$ cat src/rtl/i2c_scl_generator.sv
// Runtime-programmable I2C SCL generator with mid-low/mid-high strobes and an end-of-period strobe.
// Define I2C_CLOCK_STRETCH_EN to let a slave hold SCL low and freeze the high phase.
module i2c_scl_generator #(
    parameter int CNT_WIDTH = 21,
    parameter int MIN_HALF  = 2
) (
    input  logic                 clock,
    input  logic                 reset,
    input  logic                 enable,
    input  logic [CNT_WIDTH-1:0] half_period,
    input  logic                 scl_in,
    output logic                 scl,
    output logic                 cl_low,
    output logic                 cl_high,
    output logic                 period_done,
    output logic                 busy,
    output logic                 stretching
);

    typedef enum logic [1:0] {IDLE, LOW, HIGH} state_t;

    localparam logic [CNT_WIDTH-1:0] MIN_HALF_W = CNT_WIDTH'(MIN_HALF);
    localparam logic [CNT_WIDTH-1:0] ONE_W      = CNT_WIDTH'(1);

    state_t               r_state;
    state_t               w_stateNext;
    logic [CNT_WIDTH-1:0] r_cnt;
    logic [CNT_WIDTH-1:0] w_cntNext;
    logic [CNT_WIDTH-1:0] r_hpQ;
    logic [CNT_WIDTH-1:0] w_hpNext;
    logic [CNT_WIDTH-1:0] w_hpClamped;
    logic                 r_scl;
    logic                 r_busy;
    logic                 r_clLow;
    logic                 r_clHigh;
    logic                 w_clLowNext;
    logic                 w_clHighNext;
    logic                 w_lastCycle;
    logic                 w_quarter;
    logic                 w_hold;

`ifdef I2C_CLOCK_STRETCH_EN
    logic r_sync1;
    logic r_sclSync;

    always_ff @(posedge clock) begin
        if (reset) begin
            r_sync1   <= 1'b1;
            r_sclSync <= 1'b1;
        end else begin
            r_sync1   <= scl_in;
            r_sclSync <= r_sync1;
        end
    end

    assign w_hold = (r_state == HIGH) && !r_sclSync;
`else
    logic w_unusedSclIn;
    assign w_unusedSclIn = scl_in;
    assign w_hold        = 1'b0;
`endif

    assign w_hpClamped = (half_period < MIN_HALF_W) ? MIN_HALF_W : half_period;
    assign w_lastCycle = (r_cnt == r_hpQ - ONE_W);
    assign w_quarter   = (r_cnt == (r_hpQ >> 1) - ONE_W);

    // Strobes are computed one cycle early so the registered pulse lands at cnt == hp_q/2.
    always_comb begin
        w_stateNext  = r_state;
        w_cntNext    = r_cnt;
        w_hpNext     = r_hpQ;
        w_clLowNext  = 1'b0;
        w_clHighNext = 1'b0;
        case (r_state)
            IDLE: begin
                if (enable) begin
                    w_stateNext = LOW;
                    w_cntNext   = '0;
                    w_hpNext    = w_hpClamped;
                end
            end
            LOW: begin
                w_cntNext   = r_cnt + ONE_W;
                w_clLowNext = w_quarter;
                if (w_lastCycle) begin
                    w_stateNext = HIGH;
                    w_cntNext   = '0;
                end
            end
            HIGH: begin
                if (!w_hold) begin
                    w_cntNext    = r_cnt + ONE_W;
                    w_clHighNext = w_quarter;
                    if (w_lastCycle) begin
                        w_cntNext = '0;
                        if (enable) begin
                            w_stateNext = LOW;
                            w_hpNext    = w_hpClamped;
                        end else begin
                            w_stateNext = IDLE;
                        end
                    end
                end
            end
            default: begin
                w_stateNext = IDLE;
                w_cntNext   = '0;
            end
        endcase
    end

    always_ff @(posedge clock) begin
        if (reset) begin
            r_state  <= IDLE;
            r_cnt    <= '0;
            r_hpQ    <= MIN_HALF_W;
            r_scl    <= 1'b1;
            r_busy   <= 1'b0;
            r_clLow  <= 1'b0;
            r_clHigh <= 1'b0;
        end else begin
            r_state  <= w_stateNext;
            r_cnt    <= w_cntNext;
            r_hpQ    <= w_hpNext;
            r_scl    <= (w_stateNext != LOW);
            r_busy   <= (w_stateNext != IDLE);
            r_clLow  <= w_clLowNext;
            r_clHigh <= w_clHighNext;
        end
    end

    assign scl         = r_scl;
    assign busy        = r_busy;
    assign cl_low      = r_clLow;
    assign cl_high     = r_clHigh;
    assign period_done = (r_state == HIGH) && w_lastCycle && !w_hold;
    assign stretching  = w_hold;

endmodule

$ cat config.mk
export PLATFORM = ihp-sg13g2
export DESIGN_NAME = i2c_scl_generator
export DESIGN_NICKNAME = d
export VERILOG_FILES = /design/src/rtl/i2c_scl_generator.sv
export SDC_FILE = /design/constraint.sdc
export NUM_CORES = 1
export LEC_CHECK = 0
export ABC_CLOCK_PERIOD_IN_PS = 4400
export BUFFER_PORTS_ARGS = -buffer_cell sg13g2_buf_1
export CAP_MARGIN = 20
export CORE_ASPECT_RATIO = 1.25
export CORE_MARGIN = 25
export CORE_UTILIZATION = 30
export DETAILED_ROUTE_END_ITERATION = 7
export PLACE_DENSITY = 0.49
export SYNTH_ARGS = -nofsm -noshare
export SYNTH_HDL_FRONTEND = slang
export SYNTH_SLANG_ARGS = --single-unit
$ cat constraint.sdc
create_clock -name clock -period 4.4 [get_ports clock]
set_input_delay 0.88 -clock clock [delete_from_list [all_inputs] [get_ports clock]]
set_output_delay 0.88 -clock clock [all_outputs]
set_load 0.02 [all_outputs]
$ cat ihp-sg13g2_excerpts/config.mk
# Excerpt of ihp-sg13g2/config.mk
# The design's config.mk overrides what is set with ?=.
export DONT_USE_CELLS += \
sg13g2_lgcp_1 \
sg13g2_sighold \
sg13g2_slgcp_1 \
sg13g2_dfrbp_2
export MIN_ROUTING_LAYER    ?= Metal2
export MAX_ROUTING_LAYER    ?= Metal5
$ cat ihp-sg13g2_excerpts/tech.lef
# Excerpt of ihp-sg13g2/lef/sg13g2_tech.lef
LAYER Metal2
  TYPE ROUTING ;
  DIRECTION VERTICAL ;
  PITCH 0.48 ;
  WIDTH 0.20 ;
END Metal2
LAYER Metal3
  TYPE ROUTING ;
  DIRECTION HORIZONTAL ;
  PITCH 0.42 ;
  WIDTH 0.20 ;
END Metal3
LAYER Metal4
  TYPE ROUTING ;
  DIRECTION VERTICAL ;
  PITCH 0.48 ;
  WIDTH 0.20 ;
END Metal4
LAYER Metal5
  TYPE ROUTING ;
  DIRECTION HORIZONTAL ;
  PITCH 0.42 ;
  WIDTH 0.20 ;
END Metal5
# Excerpt of ihp-sg13g2/lef/sg13g2_stdcell.lef
SITE CoreSite
  CLASS CORE ;
  SIZE 0.48 BY 3.78 ;
END CoreSite
$ cat ihp-sg13g2_excerpts/setRC.tcl
# Excerpt of ihp-sg13g2/setRC.tcl
# kohm/um and pF/um, for estimates until the routed wires are extracted.
set_layer_rc -layer Metal2 -resistance 2.53519E-03 -capacitance 1.69121E-04
set_layer_rc -layer Metal3 -resistance 1.54329E-03 -capacitance 1.82832E-04
set_layer_rc -layer Metal4 -resistance 6.31424E-04 -capacitance 1.66454E-04
set_layer_rc -layer Metal5 -resistance 6.84051E-04 -capacitance 8.57431E-05
set_wire_rc -signal -resistance 2.07259E-03 -capacitance 1.73072E-04
set_wire_rc -clock -resistance 2.48603E-03 -capacitance 1.44812E-04
$ cat ihp-sg13g2_excerpts/cells.lib
/* An excerpt, not the whole library; the values are those that the flow read. Cells: for some kinds
   of gate, the type with the most total area after synthesis (run 1). Some cells of the worst setup
   path after synthesis (run 1) are included. Some of that path's arcs have their delay table, with
   only the index points near the path's slews and loads. Further tables are examples, with their
   first few index points only. Other cells, attributes and tables are omitted. */
/* ihp-sg13g2/lib/sg13g2_stdcell_typ_1p20V_25C.lib */
library (sg13g2_stdcell_typ_1p20V_25C) {
  delay_model : table_lookup;
  capacitive_load_unit (1,pf);
  leakage_power_unit : "1pW";
  time_unit : "1ns";
  voltage_unit : "1V";
  input_threshold_pct_fall : 50;
  input_threshold_pct_rise : 50;
  nom_temperature : 25;
  nom_voltage : 1.2;
  output_threshold_pct_fall : 50;
  output_threshold_pct_rise : 50;
  slew_lower_threshold_pct_fall : 20;
  slew_lower_threshold_pct_rise : 20;
  slew_upper_threshold_pct_fall : 80;
  slew_upper_threshold_pct_rise : 80;
  operating_conditions (sg13g2_stdcell_typ_1p20V_25C) {
    process : 1;
    temperature : 25;
    voltage : 1.2;
  }
  power_lut_template (POWER_7x7ds1) {
    variable_1 : input_transition_time;
    variable_2 : total_output_net_capacitance;
  }
  lu_table_template (TIMING_DELAY_7x7ds1) {
    variable_1 : input_net_transition;
    variable_2 : total_output_net_capacitance;
  }
  power_lut_template (passive_POWER_7x1ds1) {
    variable_1 : input_transition_time;
  }
  cell (sg13g2_buf_4) {
    area : 14.5152;
    pin (X) {
      direction : "output";
      function : "A";
      max_capacitance : 1.2;
      timing () {
        related_pin : "A";
        timing_sense : positive_unate;
        timing_type : combinational;
        cell_fall (TIMING_DELAY_7x7ds1) {
          index_1 ("0.0186, 0.0966");
          index_2 ("0.001, 0.0936");
          values ( \
            "0.0624446, 0.126646", \
            "0.0998451, 0.165055" \
          );
        }
      }
    }
    pin (A) {
      direction : "input";
      capacitance : 0.00370215;
      rise_capacitance : 0.0038592;
      fall_capacitance : 0.00354511;
    }
  }
  cell (sg13g2_dfrbpq_1) {
    area : 48.9888;
    cell_leakage_power : 510.516;
    pin (Q) {
      direction : "output";
      function : "IQ";
      max_capacitance : 0.3;
      timing () {
        related_pin : "CLK";
        timing_sense : non_unate;
        timing_type : rising_edge;
        cell_fall (TIMING_DELAY_7x7ds1) {
          index_1 ("0.0186, 0.0966");
          index_2 ("0.001, 0.0234");
          values ( \
            "0.154285, 0.209118", \
            "0.191894, 0.246853" \
          );
        }
      }
    }
    pin (CLK) {
      direction : "input";
      capacitance : 0.00276968;
      rise_capacitance : 0.00296935;
      fall_capacitance : 0.00253673;
      internal_power () {
        rise_power (passive_POWER_7x1ds1) {
          index_1 ("0.0186, 0.0966, 0.174");
          values ( \
            "0.0110468, 0.0106605, 0.0106869" \
          );
        }
      }
    }
    pin (D) {
      direction : "input";
      capacitance : 0.00141962;
      rise_capacitance : 0.00140953;
      fall_capacitance : 0.00142972;
    }
    pin (RESET_B) {
      direction : "input";
      capacitance : 0.00508666;
      rise_capacitance : 0.00509659;
      fall_capacitance : 0.00507838;
    }
    ff (IQ,IQN) {
      clear : "RESET_B'";
      clocked_on : "CLK";
      next_state : "D";
    }
  }
  cell (sg13g2_mux2_1) {
    area : 18.144;
    cell_leakage_power : 246.339;
    pin (X) {
      direction : "output";
      function : "(!S*A0)+(S*A1)";
      max_capacitance : 0.3;
      internal_power () {
        related_pin : "S";
        rise_power (POWER_7x7ds1) {
          index_1 ("0.0186, 0.0966");
          index_2 ("0.001, 0.0234");
          values ( \
            "0.00907677, 0.00945737", \
            "0.00898543, 0.00934673" \
          );
        }
      }
    }
    pin (A0) {
      direction : "input";
      capacitance : 0.00278055;
      rise_capacitance : 0.00282301;
      fall_capacitance : 0.00273808;
    }
    pin (A1) {
      direction : "input";
      capacitance : 0.00288461;
      rise_capacitance : 0.0029269;
      fall_capacitance : 0.00284232;
    }
    pin (S) {
      direction : "input";
      capacitance : 0.00505031;
      rise_capacitance : 0.00509659;
      fall_capacitance : 0.00500403;
    }
  }
  cell (sg13g2_nand4_1) {
    area : 10.8864;
    pin (Y) {
      direction : "output";
      function : "!(A*B*C*D)";
      max_capacitance : 0.3;
      timing () {
        related_pin : "C";
        timing_sense : negative_unate;
        timing_type : combinational;
        cell_fall (TIMING_DELAY_7x7ds1) {
          index_1 ("0.0966, 0.174");
          index_2 ("0.001, 0.0234");
          values ( \
            "0.10484, 0.287102", \
            "0.122763, 0.31317" \
          );
        }
      }
    }
    pin (A) {
      direction : "input";
      capacitance : 0.00287103;
      rise_capacitance : 0.00290247;
      fall_capacitance : 0.00283958;
    }
    pin (B) {
      direction : "input";
      capacitance : 0.00301034;
      rise_capacitance : 0.00310698;
      fall_capacitance : 0.00291369;
    }
    pin (C) {
      direction : "input";
      capacitance : 0.00302907;
      rise_capacitance : 0.00313842;
      fall_capacitance : 0.00291972;
    }
    pin (D) {
      direction : "input";
      capacitance : 0.00299934;
      rise_capacitance : 0.00312127;
      fall_capacitance : 0.00287742;
    }
  }
  cell (sg13g2_nor2b_1) {
    area : 9.072;
    cell_leakage_power : 130.258;
    pin (Y) {
      direction : "output";
      function : "!(A+!B_N)";
      max_capacitance : 0.3;
    }
    pin (A) {
      direction : "input";
      capacitance : 0.00292348;
      rise_capacitance : 0.00299738;
      fall_capacitance : 0.00284958;
    }
    pin (B_N) {
      direction : "input";
      capacitance : 0.00226593;
      rise_capacitance : 0.00229613;
      fall_capacitance : 0.00223574;
    }
  }
  cell (sg13g2_o21ai_1) {
    area : 9.072;
    pin (Y) {
      direction : "output";
      function : "!((A1+A2)*B1)";
      max_capacitance : 0.3;
      timing () {
        related_pin : "A2";
        timing_sense : negative_unate;
        timing_type : combinational;
        cell_rise (TIMING_DELAY_7x7ds1) {
          index_1 ("0.0186, 0.0966, 0.174");
          index_2 ("0.001, 0.0234");
          values ( \
            "0.0584838, 0.216364", \
            "0.0878974, 0.251992", \
            "0.108542, 0.286795" \
          );
        }
      }
    }
    pin (A1) {
      direction : "input";
      capacitance : 0.00337155;
      rise_capacitance : 0.00346418;
      fall_capacitance : 0.00327892;
    }
    pin (A2) {
      direction : "input";
      capacitance : 0.0033406;
      rise_capacitance : 0.00352754;
      fall_capacitance : 0.00315366;
    }
    pin (B1) {
      direction : "input";
      capacitance : 0.00320963;
      rise_capacitance : 0.00329962;
      fall_capacitance : 0.00311964;
    }
  }
}
# Yosys cells after proc, flatten, opt, wreduce, memory -nomap -nowiden

Cells that the tools add are included.

Flip-flop bits (word level): 48
Input port bits: 25
Output and inout port bits: 6
Logic and storage cells: 40

Add/subtract/negate cells: 3
Order comparisons: 1
Equality and inequality tests: 7
Multiplexer cells: 12
Bitwise operators: 2
Reductions and logical operators: 8

Operators by type and width:

| cell                                                                          | count |
|---|---|
| 21-bit 2-to-1 mux                                                             | 5 |
| 21-bit one-hot mux with 2 select lines                                        | 2 |
| 21-bit == test                                                                | 2 |
| 21-bit by 1-bit adder with 21-bit output, second input constant               | 1 |
| 21-bit by 2-bit less-than comparator with 1-bit output, second input constant | 1 |
| 20-bit by 1-bit subtractor with 21-bit output, second input constant          | 1 |
| 21-bit by 1-bit subtractor with 21-bit output, second input constant          | 1 |
| 2-bit 2-to-1 mux                                                              | 3 |
| 2-bit one-hot mux with 3 select lines                                         | 1 |
| 2-bit OR reduction                                                            | 3 |
| 2-bit != test, second input constant                                          | 2 |
| 2-bit nonzero test                                                            | 2 |
| 2-bit by 1-bit == test with 1-bit output, second input constant               | 1 |
| 2-bit == test, second input constant                                          | 1 |
| 2-bit logical NOT                                                             | 1 |
| 2-bit by 1-bit != test with 1-bit output, second input constant               | 1 |
| 1-bit inverter                                                                | 2 |
| 2-bit AND reduction                                                           | 1 |
| 1-bit logical AND                                                             | 1 |
| 1-bit 2-to-1 mux                                                              | 1 |

# Longest topological paths before layout

Gate-level depths: netlist (run 1).

Word-level depth: 5
Mapped depth: 11
Gate-level depth less buffers: 8

# Worst setup path after synthesis (run 1)

Ideal clock, no wire load.

Path kind: reg-to-output
Start: register r_hpQ[3]
End: output port period_done
Data arrival time: 1.607 ns
Data required time: 3.520 ns
Path slack: 1.913 ns
Stages on the path, launching flop included: 9
Buffers on the path: 1
Cells stage by stage: dfrbpq_1 buf_4 nor4_2 and4_1 mux2_1 mux2_1 o21ai_1 nand4_1 nor4_1

Word-level cells in the longest chain between the ends: 3

Ends and longest elaborated chain:

| element                                       | line | RTL |
|---|---|---|
| from (decl)                                   | 29   | `logic [CNT_WIDTH-1:0] r_hpQ;` |
| from (signal assigned)                        | 124  | `r_hpQ <= w_hpNext;` |
| 21-bit by 1-bit subtractor with 21-bit output | 64   | `assign w_lastCycle = (r_cnt == r_hpQ - ONE_W);` |
| 21-bit == test                                | 64   |  |
| 1-bit logical AND                             | 136  | `assign period_done = (r_state == HIGH) && w_lastCycle && !w_hold;` |
| to (decl)                                     | 15   | `output logic period_done,` |

No other way between the ends.

# Final worst setup path (run 1)

Ends and elaborated chain as after synthesis.

# Cells and area after synthesis (run 1), for the excerpt's cell types

Cells by type:

| cell type        | count | area (um2) |
|---|---|---|
| dfrbpq_1         | 48    | 2351.5 |
| mux2_1           | 37    | 671.3 |
| nor2b_1          | 41    | 372.0 |
| o21ai_1          | 23    | 208.7 |
| nand4_1          | 12    | 130.6 |
| buf_4            | 3     | 43.5 |
| other types (28) | 312   | 3142.4 |
| total            | 476   | 6920.0 |

# Cell delays on the worst setup path before layout (run 1)

Ideal clock, no wire load.

Path kind: reg-to-output
Clock arrival at the launching flip-flop: 0.0000 ns

Arcs:

| cell type | arc      | edge in and out | slew at the input (ns) | load capacitance (pF) | arc delay (ns) | output arrival (ns) |
|---|---|---|---|---|---|---|
| dfrbpq_1  | CLK to Q | rise to fall    | 0.0000                 | 0.0036                | 0.1515         | 0.1515 |
| buf_4     | A to X   | fall to fall    | 0.0218                 | 0.0243                | 0.0801         | 0.2317 |
| nor4_2    | A to Y   | fall to rise    | 0.0334                 | 0.0241                | 0.2546         | 0.4862 |
| and4_1    | C to X   | rise to rise    | 0.2608                 | 0.0131                | 0.2513         | 0.7376 |
| mux2_1    | S to X   | rise to fall    | 0.0803                 | 0.0027                | 0.1701         | 0.9077 |
| mux2_1    | A0 to X  | fall to fall    | 0.0358                 | 0.0032                | 0.1113         | 1.0190 |
| o21ai_1   | A2 to Y  | fall to rise    | 0.0362                 | 0.0062                | 0.1024         | 1.1215 |
| nand4_1   | C to Y   | rise to fall    | 0.1008                 | 0.0030                | 0.1223         | 1.2438 |
| nor4_1    | A to Y   | fall to rise    | 0.0827                 | 0.0200                | 0.3634         | 1.6072 |

Data arrival time: 1.6072 ns
Data required time: 3.5200 ns
Path slack: 1.9128 ns

==> results of run 1 <==
==> final cells by class <==
class                           count  area [um2]
Fill cell                        1527       15100
Sequential cell                    48        2350
Clock buffer                        9         212
Inverter                           11        59.9
Timing Repair Buffer               53         385
Tie cell                           49         356
Multi-Input combinational cell    368        4100
==> worst max-delay path: cells and delay by family (launching register included) <==
family	cells	cell delay, ps
buffers and inverters	1	190
and+or+nand+nor	7	1530
DFF	1	240
==> cells by family (layout without fill, tap and decap cells) <==
| family | count (synthesis) | count (layout) | synth area share, % |
|---|---|---|---|
| XOR/XNOR | 44 | 44 | 9.23 |
| AO/OA/AOI/OAI | 37 | 37 | 5.50 |
| buffers and inverters | 58 | 73 | 6.61 |
| other | 2 | 49 | 0.210 |
| flip-flops | 48 | 48 | 34.0 |
| AND/OR/NAND/NOR | 250 | 250 | 34.8 |
| multiplexers | 37 | 37 | 9.70 |
==> metrics by stage <==
stage,setup slack (ps),cells,hold WS [ps]
3_5_place_dp,1520,529,317
4_1_cts,1300,538,326
6_report,1390,538,319
5_1_grt,1110,538,356
3_3_place_gp,1550,529,314
2_1_floorplan,1910,523,301
==> per-layer routing <==
metal | share of wire (%) | GRT usage, % | up-vias
Metal3 | 44 | 6.93 | 66
Metal2 | 53 | 11.1 | 1454
Metal5 | 0 | 0 | -
Metal1 | - | - | 1758
Metal4 | 3.7 | 0 | 0
==> worst max path at each step <==
stage | slack (ps) | cells after the start | to
after detailed placement | 1520 | 8 | period_done
after global routing | 1110 | 8 | period_done
final | 1390 | 8 | period_done
after floorplan | 1910 | 8 | period_done
after CTS | 1300 | 8 | period_done
after global placement | 1550 | 8 | period_done
==> registers in the layout (all words and copies together), names as in the netlist <==
name and count:
busy 1, cl_high 1, cl_low 1, r_cnt 21, r_hpQ 21, r_state 2, scl 1
==> where the power goes <==
group	internal [W]	switching, W
clock network	0.000150	0.000108
logic	0.0000640	0.0000709
registers	0.000608	0.0000145
==> cell usage after synthesis <==
cell type   n
mux2_1     37
and3_1      4
nor2_1     27
nor3_2      1
buf_2       1
xor2_1     20
inv_1      11
or4_1       4
buf_1      41
a21oi_2     2
nand2_1    45
a21oi_1     3
xnor2_1    24
and4_1     12
nor4_2      4
nand3_1    19
buf_4       3
buf_8       2
o21ai_1    23
nand2b_1   16
tielo       1
and2_1      6
nor3_1     19
or2_1       3
a21o_1      2
a22oi_1     3
dfrbpq_1   48
tiehi       1
nand3b_1    8
nand4_1    12
nor4_1     26
a221oi_1    4
nor2b_1    41
or3_1       3
==> metrics.yaml, run 1 <==
drt-pass1-iter-count: 4
worstHoldPathCells: 2
grt-ovfl-total: 0
cp.arrival_ps: 2130
cts.clk_slew.worst_paths_ps: 30
p_total_w: 0.00102
power.leakage_nw: 956
rsz0062_at_grt: "no"
finalClockSkew_ps: 6.50
synth_seq_cells: 48
startpoint_type: "register"
io-pin-count: 31
syn_inst: 476
drive_gt1_share_pct: 2.97
ir_drop_mv: 1.16
avgRoutedWirePerCell_um: 23.9
netlist_area_um2: 6920
die_area_um2: 40800
slowest_delay_ps: 360
start_util_pct: 30.7
nWellTaps: 0
finalCoreUtilization_pct: 33.1
drt-metal2-wl_mm: 6.78
rows: 44
cts_sinks: 48
totalWireLength_mm: 12.9
r2r-start: "r_hpQ[3]$_SDFFE_PP0P_"
grt_pass1_wl_mm: 20.5
drv_fanout: 0
tns_ps: 0
min_to: "r_cnt[17]$_SDFFE_PP0P_"
postPlaceCellArea_um2: 7250
yosysWarnings: 1
slew_viol_final: 0
max-cap-violations: 0
ctsHoldBuffers: 0
reg2regPathDepth: 9
cts_buffer_depth: 2
path_cells: "nor4_2, nand3_1, nor2_1, nand4_1, nand4_1, nand4_1, nor4_1, buf_1"
vias_per_cell: 6.09
hp-class: "reg2reg"
tightest_slew_ps: 470
critPathMaxFanout: 8
insertion_delay_ps: 180
final_cell_mix: "53 x buf_1, 48 x dfrbpq_1, 48 x tiehi"
yosysTopAreaCell: "dfrbpq_1"
antenna_found_initial: 0
gp_congestion: 0.497
synth.area.top_cells: "dfrbpq_1 34%, mux2_1 9.7%, nor2b_1 5.4%"
hold_viol: 0
die_w_um: 186
diodes: 0
power.density_nw_per_um2: 136
grt_max_degree: 9
io_buffer_count: 28
synthDominantCellAreaShare_pct: 34.0
antenna_left: 0
cts_made_buffers: 9
rr_endpoint: "r_hpQ[14]$_SDFFE_PP0P_"
fmax_mhz: 332
postCtsSetupBuffers: 0
wl_metal3_mm: 5.60
vias: 3278
syn2layout_area_growth_pct: 7.81
critPathLaunch: "r_hpQ[3]$_SDFFE_PP0P_"
final_common_cell: "buf_1"
hp-start: "r_cnt[17]$_SDFFE_PP0P_"
drc: 0
synth.distinct_cells: 34
setup_viol: 0
finalCritPeriodShare_pct: 68.4
slew_headroom_pct: 81.3
layout.nets: 565
hpwl_mm: 10.5
fp.dieH_um: 220
finish.instance_area_um2: 7460
htreeDepth: 3
core_um2: 22500
min_period_ps: 3010
grt_pass1_vias: 3345
cts_tree: "done"
worstSetupPathType: "reg2out"
crit_required_ps: 3520
postSynthAreaPerCell_um2: 14.5
end_kind: "output pin"
cts_root_buffer: "buf_8"
metal4_length_um: 480
grt.total_usage_pct: 4.41
r2r_setup_slack_ps: 1590
cts_resized: 0
drtIter0Drc: 154
synth.yosys.seq_area_share_pct: 34.0
cp_slowest_cell: "nor4_2"
status: "completed"
critical_path.most_common_cell: "nand4_1"
Note: power is estimated with default switching activity, not from simulation.
==> inputs of run 2 (changes only) <==
- ABC_AREA: default -> 1
- ABC_CLOCK_PERIOD_IN_PS: 4400 -> 2800
- clock period: 4.4 -> 2.8 ns (I/O delays scaled with it)
==> metrics.yaml, run 2 <==
hold_viol: 0
synth_seq_cells: 48
cts_buffer_depth: 2
nWellTaps: 0
worstSetupPathType: "reg2out"
die_w_um: 182
diodes: 0
gp_congestion: 0.508
synth.distinct_cells: 28
final-instance-count-excl-fill: 638
hp-start: "r_cnt[19]$_SDFFE_PP0P_"
drv_fanout: 0
cts.clk_slew.worst_paths_ps: 30
insertion_delay_ps: 180
drtIter0Drc: 125
final_cell_mix: "142 x nand2_1, 67 x buf_1, 58 x inv_1"
dp_cells: 611
antenna_found_initial: 0
synth.yosys.seq_area_share_pct: 35.9
cp.arrival_ps: 2090
slew_headroom_pct: 87.3
synth.area.top_cells: "dfrbpq_1 36%, nand2_1 16%, xnor2_1 12%"
slew_viol_final: 0
cts_made_buffers: 9
worst-path-buf-inv: 3
finalClockSkew_ps: 4.67
slowest_delay_ps: 190
synth_ff_type: "dfrbpq_1"
postPlaceCellArea_um2: 7130
hp-class: "reg2reg"
syn2layout_area_growth_pct: 15.2
grt-ovfl-total: 0
cts_sinks: 48
ctsHoldBuffers: 0
power.density_nw_per_um2: 210
yosysMostFrequentCell: "nand2_1"
core_um2: 21400
grt_pass1_vias: 3391
synthDominantCellAreaShare_pct: 35.9
grt_pass1_wl_mm: 19.0
rsz0062_at_grt: "yes"
critPathLaunch: "r_hpQ[1]$_SDFFE_PP1P_"
drc: 0
synthTopCellsByCount: "145 x nand2_1, 61 x inv_1, 52 x xnor2_1"
grt_max_degree: 9
finalCritPeriodShare_pct: 94.7
hpwl_mm: 9.63
io_buffer_count: 28
final_common_cell: "nand2_1"
start_util_pct: 30.7
min_period_ps: 2650
ir_drop_mv: 3.33
syn_inst: 528
r2r-start: "r_hpQ[1]$_SDFFE_PP1P_"
startpoint_type: "register"
avgRoutedWirePerCell_um: 18.5
tightest_slew_ps: 319
yosysTopAreaCell: "dfrbpq_1"
tns_ps: 0
p_total_w: 0.00158
postSynthAreaPerCell_um2: 12.4
top_regs: "r_cnt x21, r_hpQ x21, r_state x2"
cts_tree: "done"
power.leakage_nw: 870
fp.dieH_um: 215
finalCoreUtilization_pct: 35.3
cp_slowest_cell: "dfrbpq_2"
rows: 43
grt.total_usage_pct: 4.16
end_kind: "output pin"
antenna_left: 0
yosysWarnings: 1
setup_viol: 0
status: "completed"
crit_required_ps: 2240
vias_per_cell: 5.15
path_cells: "nor2_2, nand4_1, buf_2, nor3_2, nand4_1, nor3_2, buf_1, nand3_1, nor2_1, nand2_1, nand3_1, nand2_1, nor3_2, nand3_1, nor2b_2, nand2_2, nor2b_1, buf_2"
cts_root_buffer: "buf_8"
fmax_mhz: 377
drive_gt1_share_pct: 7.37
max-cap-violations: 0
totalWireLength_mm: 11.8
critPathMaxFanout: 4
layout.nets: 665
finish.instance_area_um2: 7550
htreeDepth: 3
die_area_um2: 39200
netlist_area_um2: 6560
vias: 3286
critPathTopFamily: "simple AND/OR/NAND/NOR gates"
io-pin-count: 31
drt-pass1-iter-count: 4
==> run 2: final cells by class <==
type                    count  area, um2
tie cells                  49        356
fillers                  1502      13800
flip-flops and latches     48       2360
multi-input cells         392       3680
inverters                  61        341
clock buffers               9        212
repair buffers             79        601
==> run 2: cells by family after synthesis <==
family	after synthesis	synth area share, %
AO/OA/AOI/OAI	21	3.02
flip-flops	48	35.9
buffers and inverters	86	8.39
other	2	0.221
XOR/XNOR	59	13.1
AND/OR/NAND/NOR	312	39.4
==> run 2: where the power goes <==
group / internal, W / switching [W]
Sequential: 0.000959 / 0.0000167
Combinational: 0.0000874 / 0.000116
Clock: 0.000236 / 0.000168
Total: 0.00128 / 0.000301
==> run 2: path summary, 6_finish.rpt <==
check / end / slack (ps) / depth (start not counted)
max: period_done / 150 / 18
min: r_cnt[19]$_SDFFE_PP0P_ / 340 / 2
max reg2reg: r_hpQ[3]$_SDFFE_PP0P_ / 310 / 23
min reg2reg: r_cnt[19]$_SDFFE_PP0P_ / 340 / 2
==> run 2: what timing repair did <==
action,in CTS,in global routing
cloned,0,0
setup buffers,6,14
setup endpoints to repair,1,24
pin swaps,5,13
resized for setup,2,19
==> run 2: metrics by stage <==
stage          hold WS, ps  worst slack (ps)
2_1_floorplan          315              92.4
3_3_place_gp           338              94.5
3_5_place_dp           343              68.8
4_1_cts                352              7.54
5_1_grt                366              -142
6_report               343               149
==> run 2: worst reg2reg max path, delay by kind of cell, from the launching register on <==
| family | cells | stage delay, ps |
|---|---|---|
| flops | 1 | 190 |
| buf+inv | 5 | 590 |
| simple gates | 18 | 1590 |
==> run 2: layer usage <==
layer / global-route usage, % / vias up / routed length [um]
Metal5: 0 / - / 0
Metal4: 0 / 0 / 185
Metal3: 6.25 / 19 / 5030
Metal2: 11.0 / 1412 / 6570
Metal1: - / 1855 / -
==> inputs of run 3 (changes only) <==
- CAP_MARGIN: 20 -> default
- CORE_UTILIZATION: 30 -> 32
- PLACE_DENSITY: 0.49 -> 0.52
- SLEW_MARGIN: default -> 20
==> metrics.yaml, run 3 (synthesis results as in run 2) <==
status: "completed"
totalWireLength_mm: 11.3
grt_max_degree: 9
setup_viol: 0
slew_viol_final: 0
tightest_slew_ps: 326
fp.dieH_um: 210
grt-ovfl-total: 0
worstHoldPathCells: 2
r2r_setup_slack_ps: 260
io-pin-count: 31
cts.clk_slew.worst_paths_ps: 30
end_kind: "output pin"
drive_gt1_share_pct: 5.36
power.leakage_nw: 775
reg2regPathDepth: 21
diodes: 0
drt-pass1-iter-count: 4
r2r-start: "r_hpQ[1]$_SDFFE_PP1P_"
final_common_cell: "nand2_1"
htreeDepth: 3
rr_endpoint: "r_hpQ[18]$_SDFFE_PP0P_"
finalCoreUtilization_pct: 38.0
insertion_delay_ps: 180
gp_congestion: 0.502
grt.total_usage_pct: 4.35
syn2layout_area_growth_pct: 14.2
vias_per_cell: 5.14
grt_pass1_wl_mm: 19.1
drtIter0Drc: 130
drv_fanout: 0
core_um2: 19700
hpwl_mm: 9.37
finalCritPeriodShare_pct: 95.8
layout.nets: 661
antenna_found_initial: 0
slowest_delay_ps: 200
hp-class: "reg2reg"
worstSetupPathType: "reg2out"
rsz0062_at_grt: "yes"
dp_cells: 609
cts_tree: "done"
cp_slowest_cell: "dfrbpq_2"
nWellTaps: 0
final_cell_mix: "143 x nand2_1, 70 x buf_1, 60 x inv_1"
top_regs: "r_cnt x21, r_hpQ x21, r_state x2"
min_period_ps: 2680
critPathMaxFanout: 4
die_area_um2: 37400
max-cap-violations: 0
hold_viol: 0
antenna_left: 0
cts_made_buffers: 9
avgRoutedWirePerCell_um: 17.7
io_buffer_count: 28
power.density_nw_per_um2: 211
start_util_pct: 33.3
crit_required_ps: 2240
cp.arrival_ps: 2120
final-instance-count-excl-fill: 634
fmax_mhz: 373
vias: 3258
grt_pass1_vias: 3376
finalClockSkew_ps: 2.75
die_w_um: 178
min_to: "r_cnt[11]$_SDFFE_PP0P_"
cts_root_buffer: "buf_8"
path_cells: "nor2_2, nand4_1, nor3_2, nand4_1, buf_1, buf_1, o21ai_1, nand2_1, xnor2_1, nor2_1, nand3_1, nor3_2, nand3_1, nor2b_2, nand2_2, nor2b_1, buf_2"
startpoint_type: "register"
finish.instance_area_um2: 7490
slew_headroom_pct: 87.0
drc: 0
hp-start: "r_cnt[11]$_SDFFE_PP0P_"
rows: 41
cts_sinks: 48
postPlaceCellArea_um2: 7110
ir_drop_mv: 5.39
cts_buffer_depth: 2
-- run 3: final cells by class --
class	count	area, um2
fillers	1343	12200
multi-input cells	392	3670
flip-flops and latches	48	2350
repair buffers	75	559
tie cells	49	356
inverters	61	334
clock buffers	9	212
-- run 3: what timing repair did --
item                       CTS  global route
setup endpoints to repair    1            23
resized for setup            4             8
setup buffers                6            10
pin swaps                    3            12
hold buffers                 0             0
-- run 3: worst max-delay path by stage --
stage,start,end,slack [ps],cells after the start
CTS,r_hpQ[1]$_SDFFE_PP1P_,period_done,40,15
global placement,r_hpQ[3]$_SDFFE_PP0P_,period_done,140,17
finish,r_hpQ[1]$_SDFFE_PP1P_,period_done,120,17
detailed placement,r_hpQ[1]$_SDFFE_PP1P_,period_done,110,17
floorplan,r_hpQ[1]$_SDFFE_PP1P_,period_done,90,17
global route,r_hpQ[1]$_SDFFE_PP1P_,period_done,-130,17
-- run 3: critical path, delay by kind of cell (launching register included) --
kind                   cells  cell delay, ps
buffers and inverters      3             310
XOR/XNOR                   1             100
AO/OA/AOI/OAI              1             100
flip-flops                 1             200
AND/OR/NAND/NOR           12            1230
-- run 3: routing by layer --
layer | routed length [um] | track usage, % | vias to the layer above
Metal1 | - | - | 1853
Metal2 | 6160 | 10.7 | 1383
Metal3 | 5000 | 7.03 | 22
Metal4 | 85 | 0 | 0
Metal5 | 0 | 0 | -
-- run 3: stage by stage --
step	setup slack [ps]	total power, W	hold slack (ps)	TNS, ps
after CTS	38.5	0.00159	350	0
after detailed placement	110	0.00118	331	0
final	118	0.00158	348	0
after global placement	139	0.00117	332	0
after floorplan	92.4	0.00113	315	0
after global routing	-125	0.00165	374	-300
-- run 3: power breakdown --
part | switching, W | internal (W)
Sequential | 0.0000167 | 0.000958
Combinational | 0.000112 | 0.0000856
Clock | 0.000167 | 0.000236
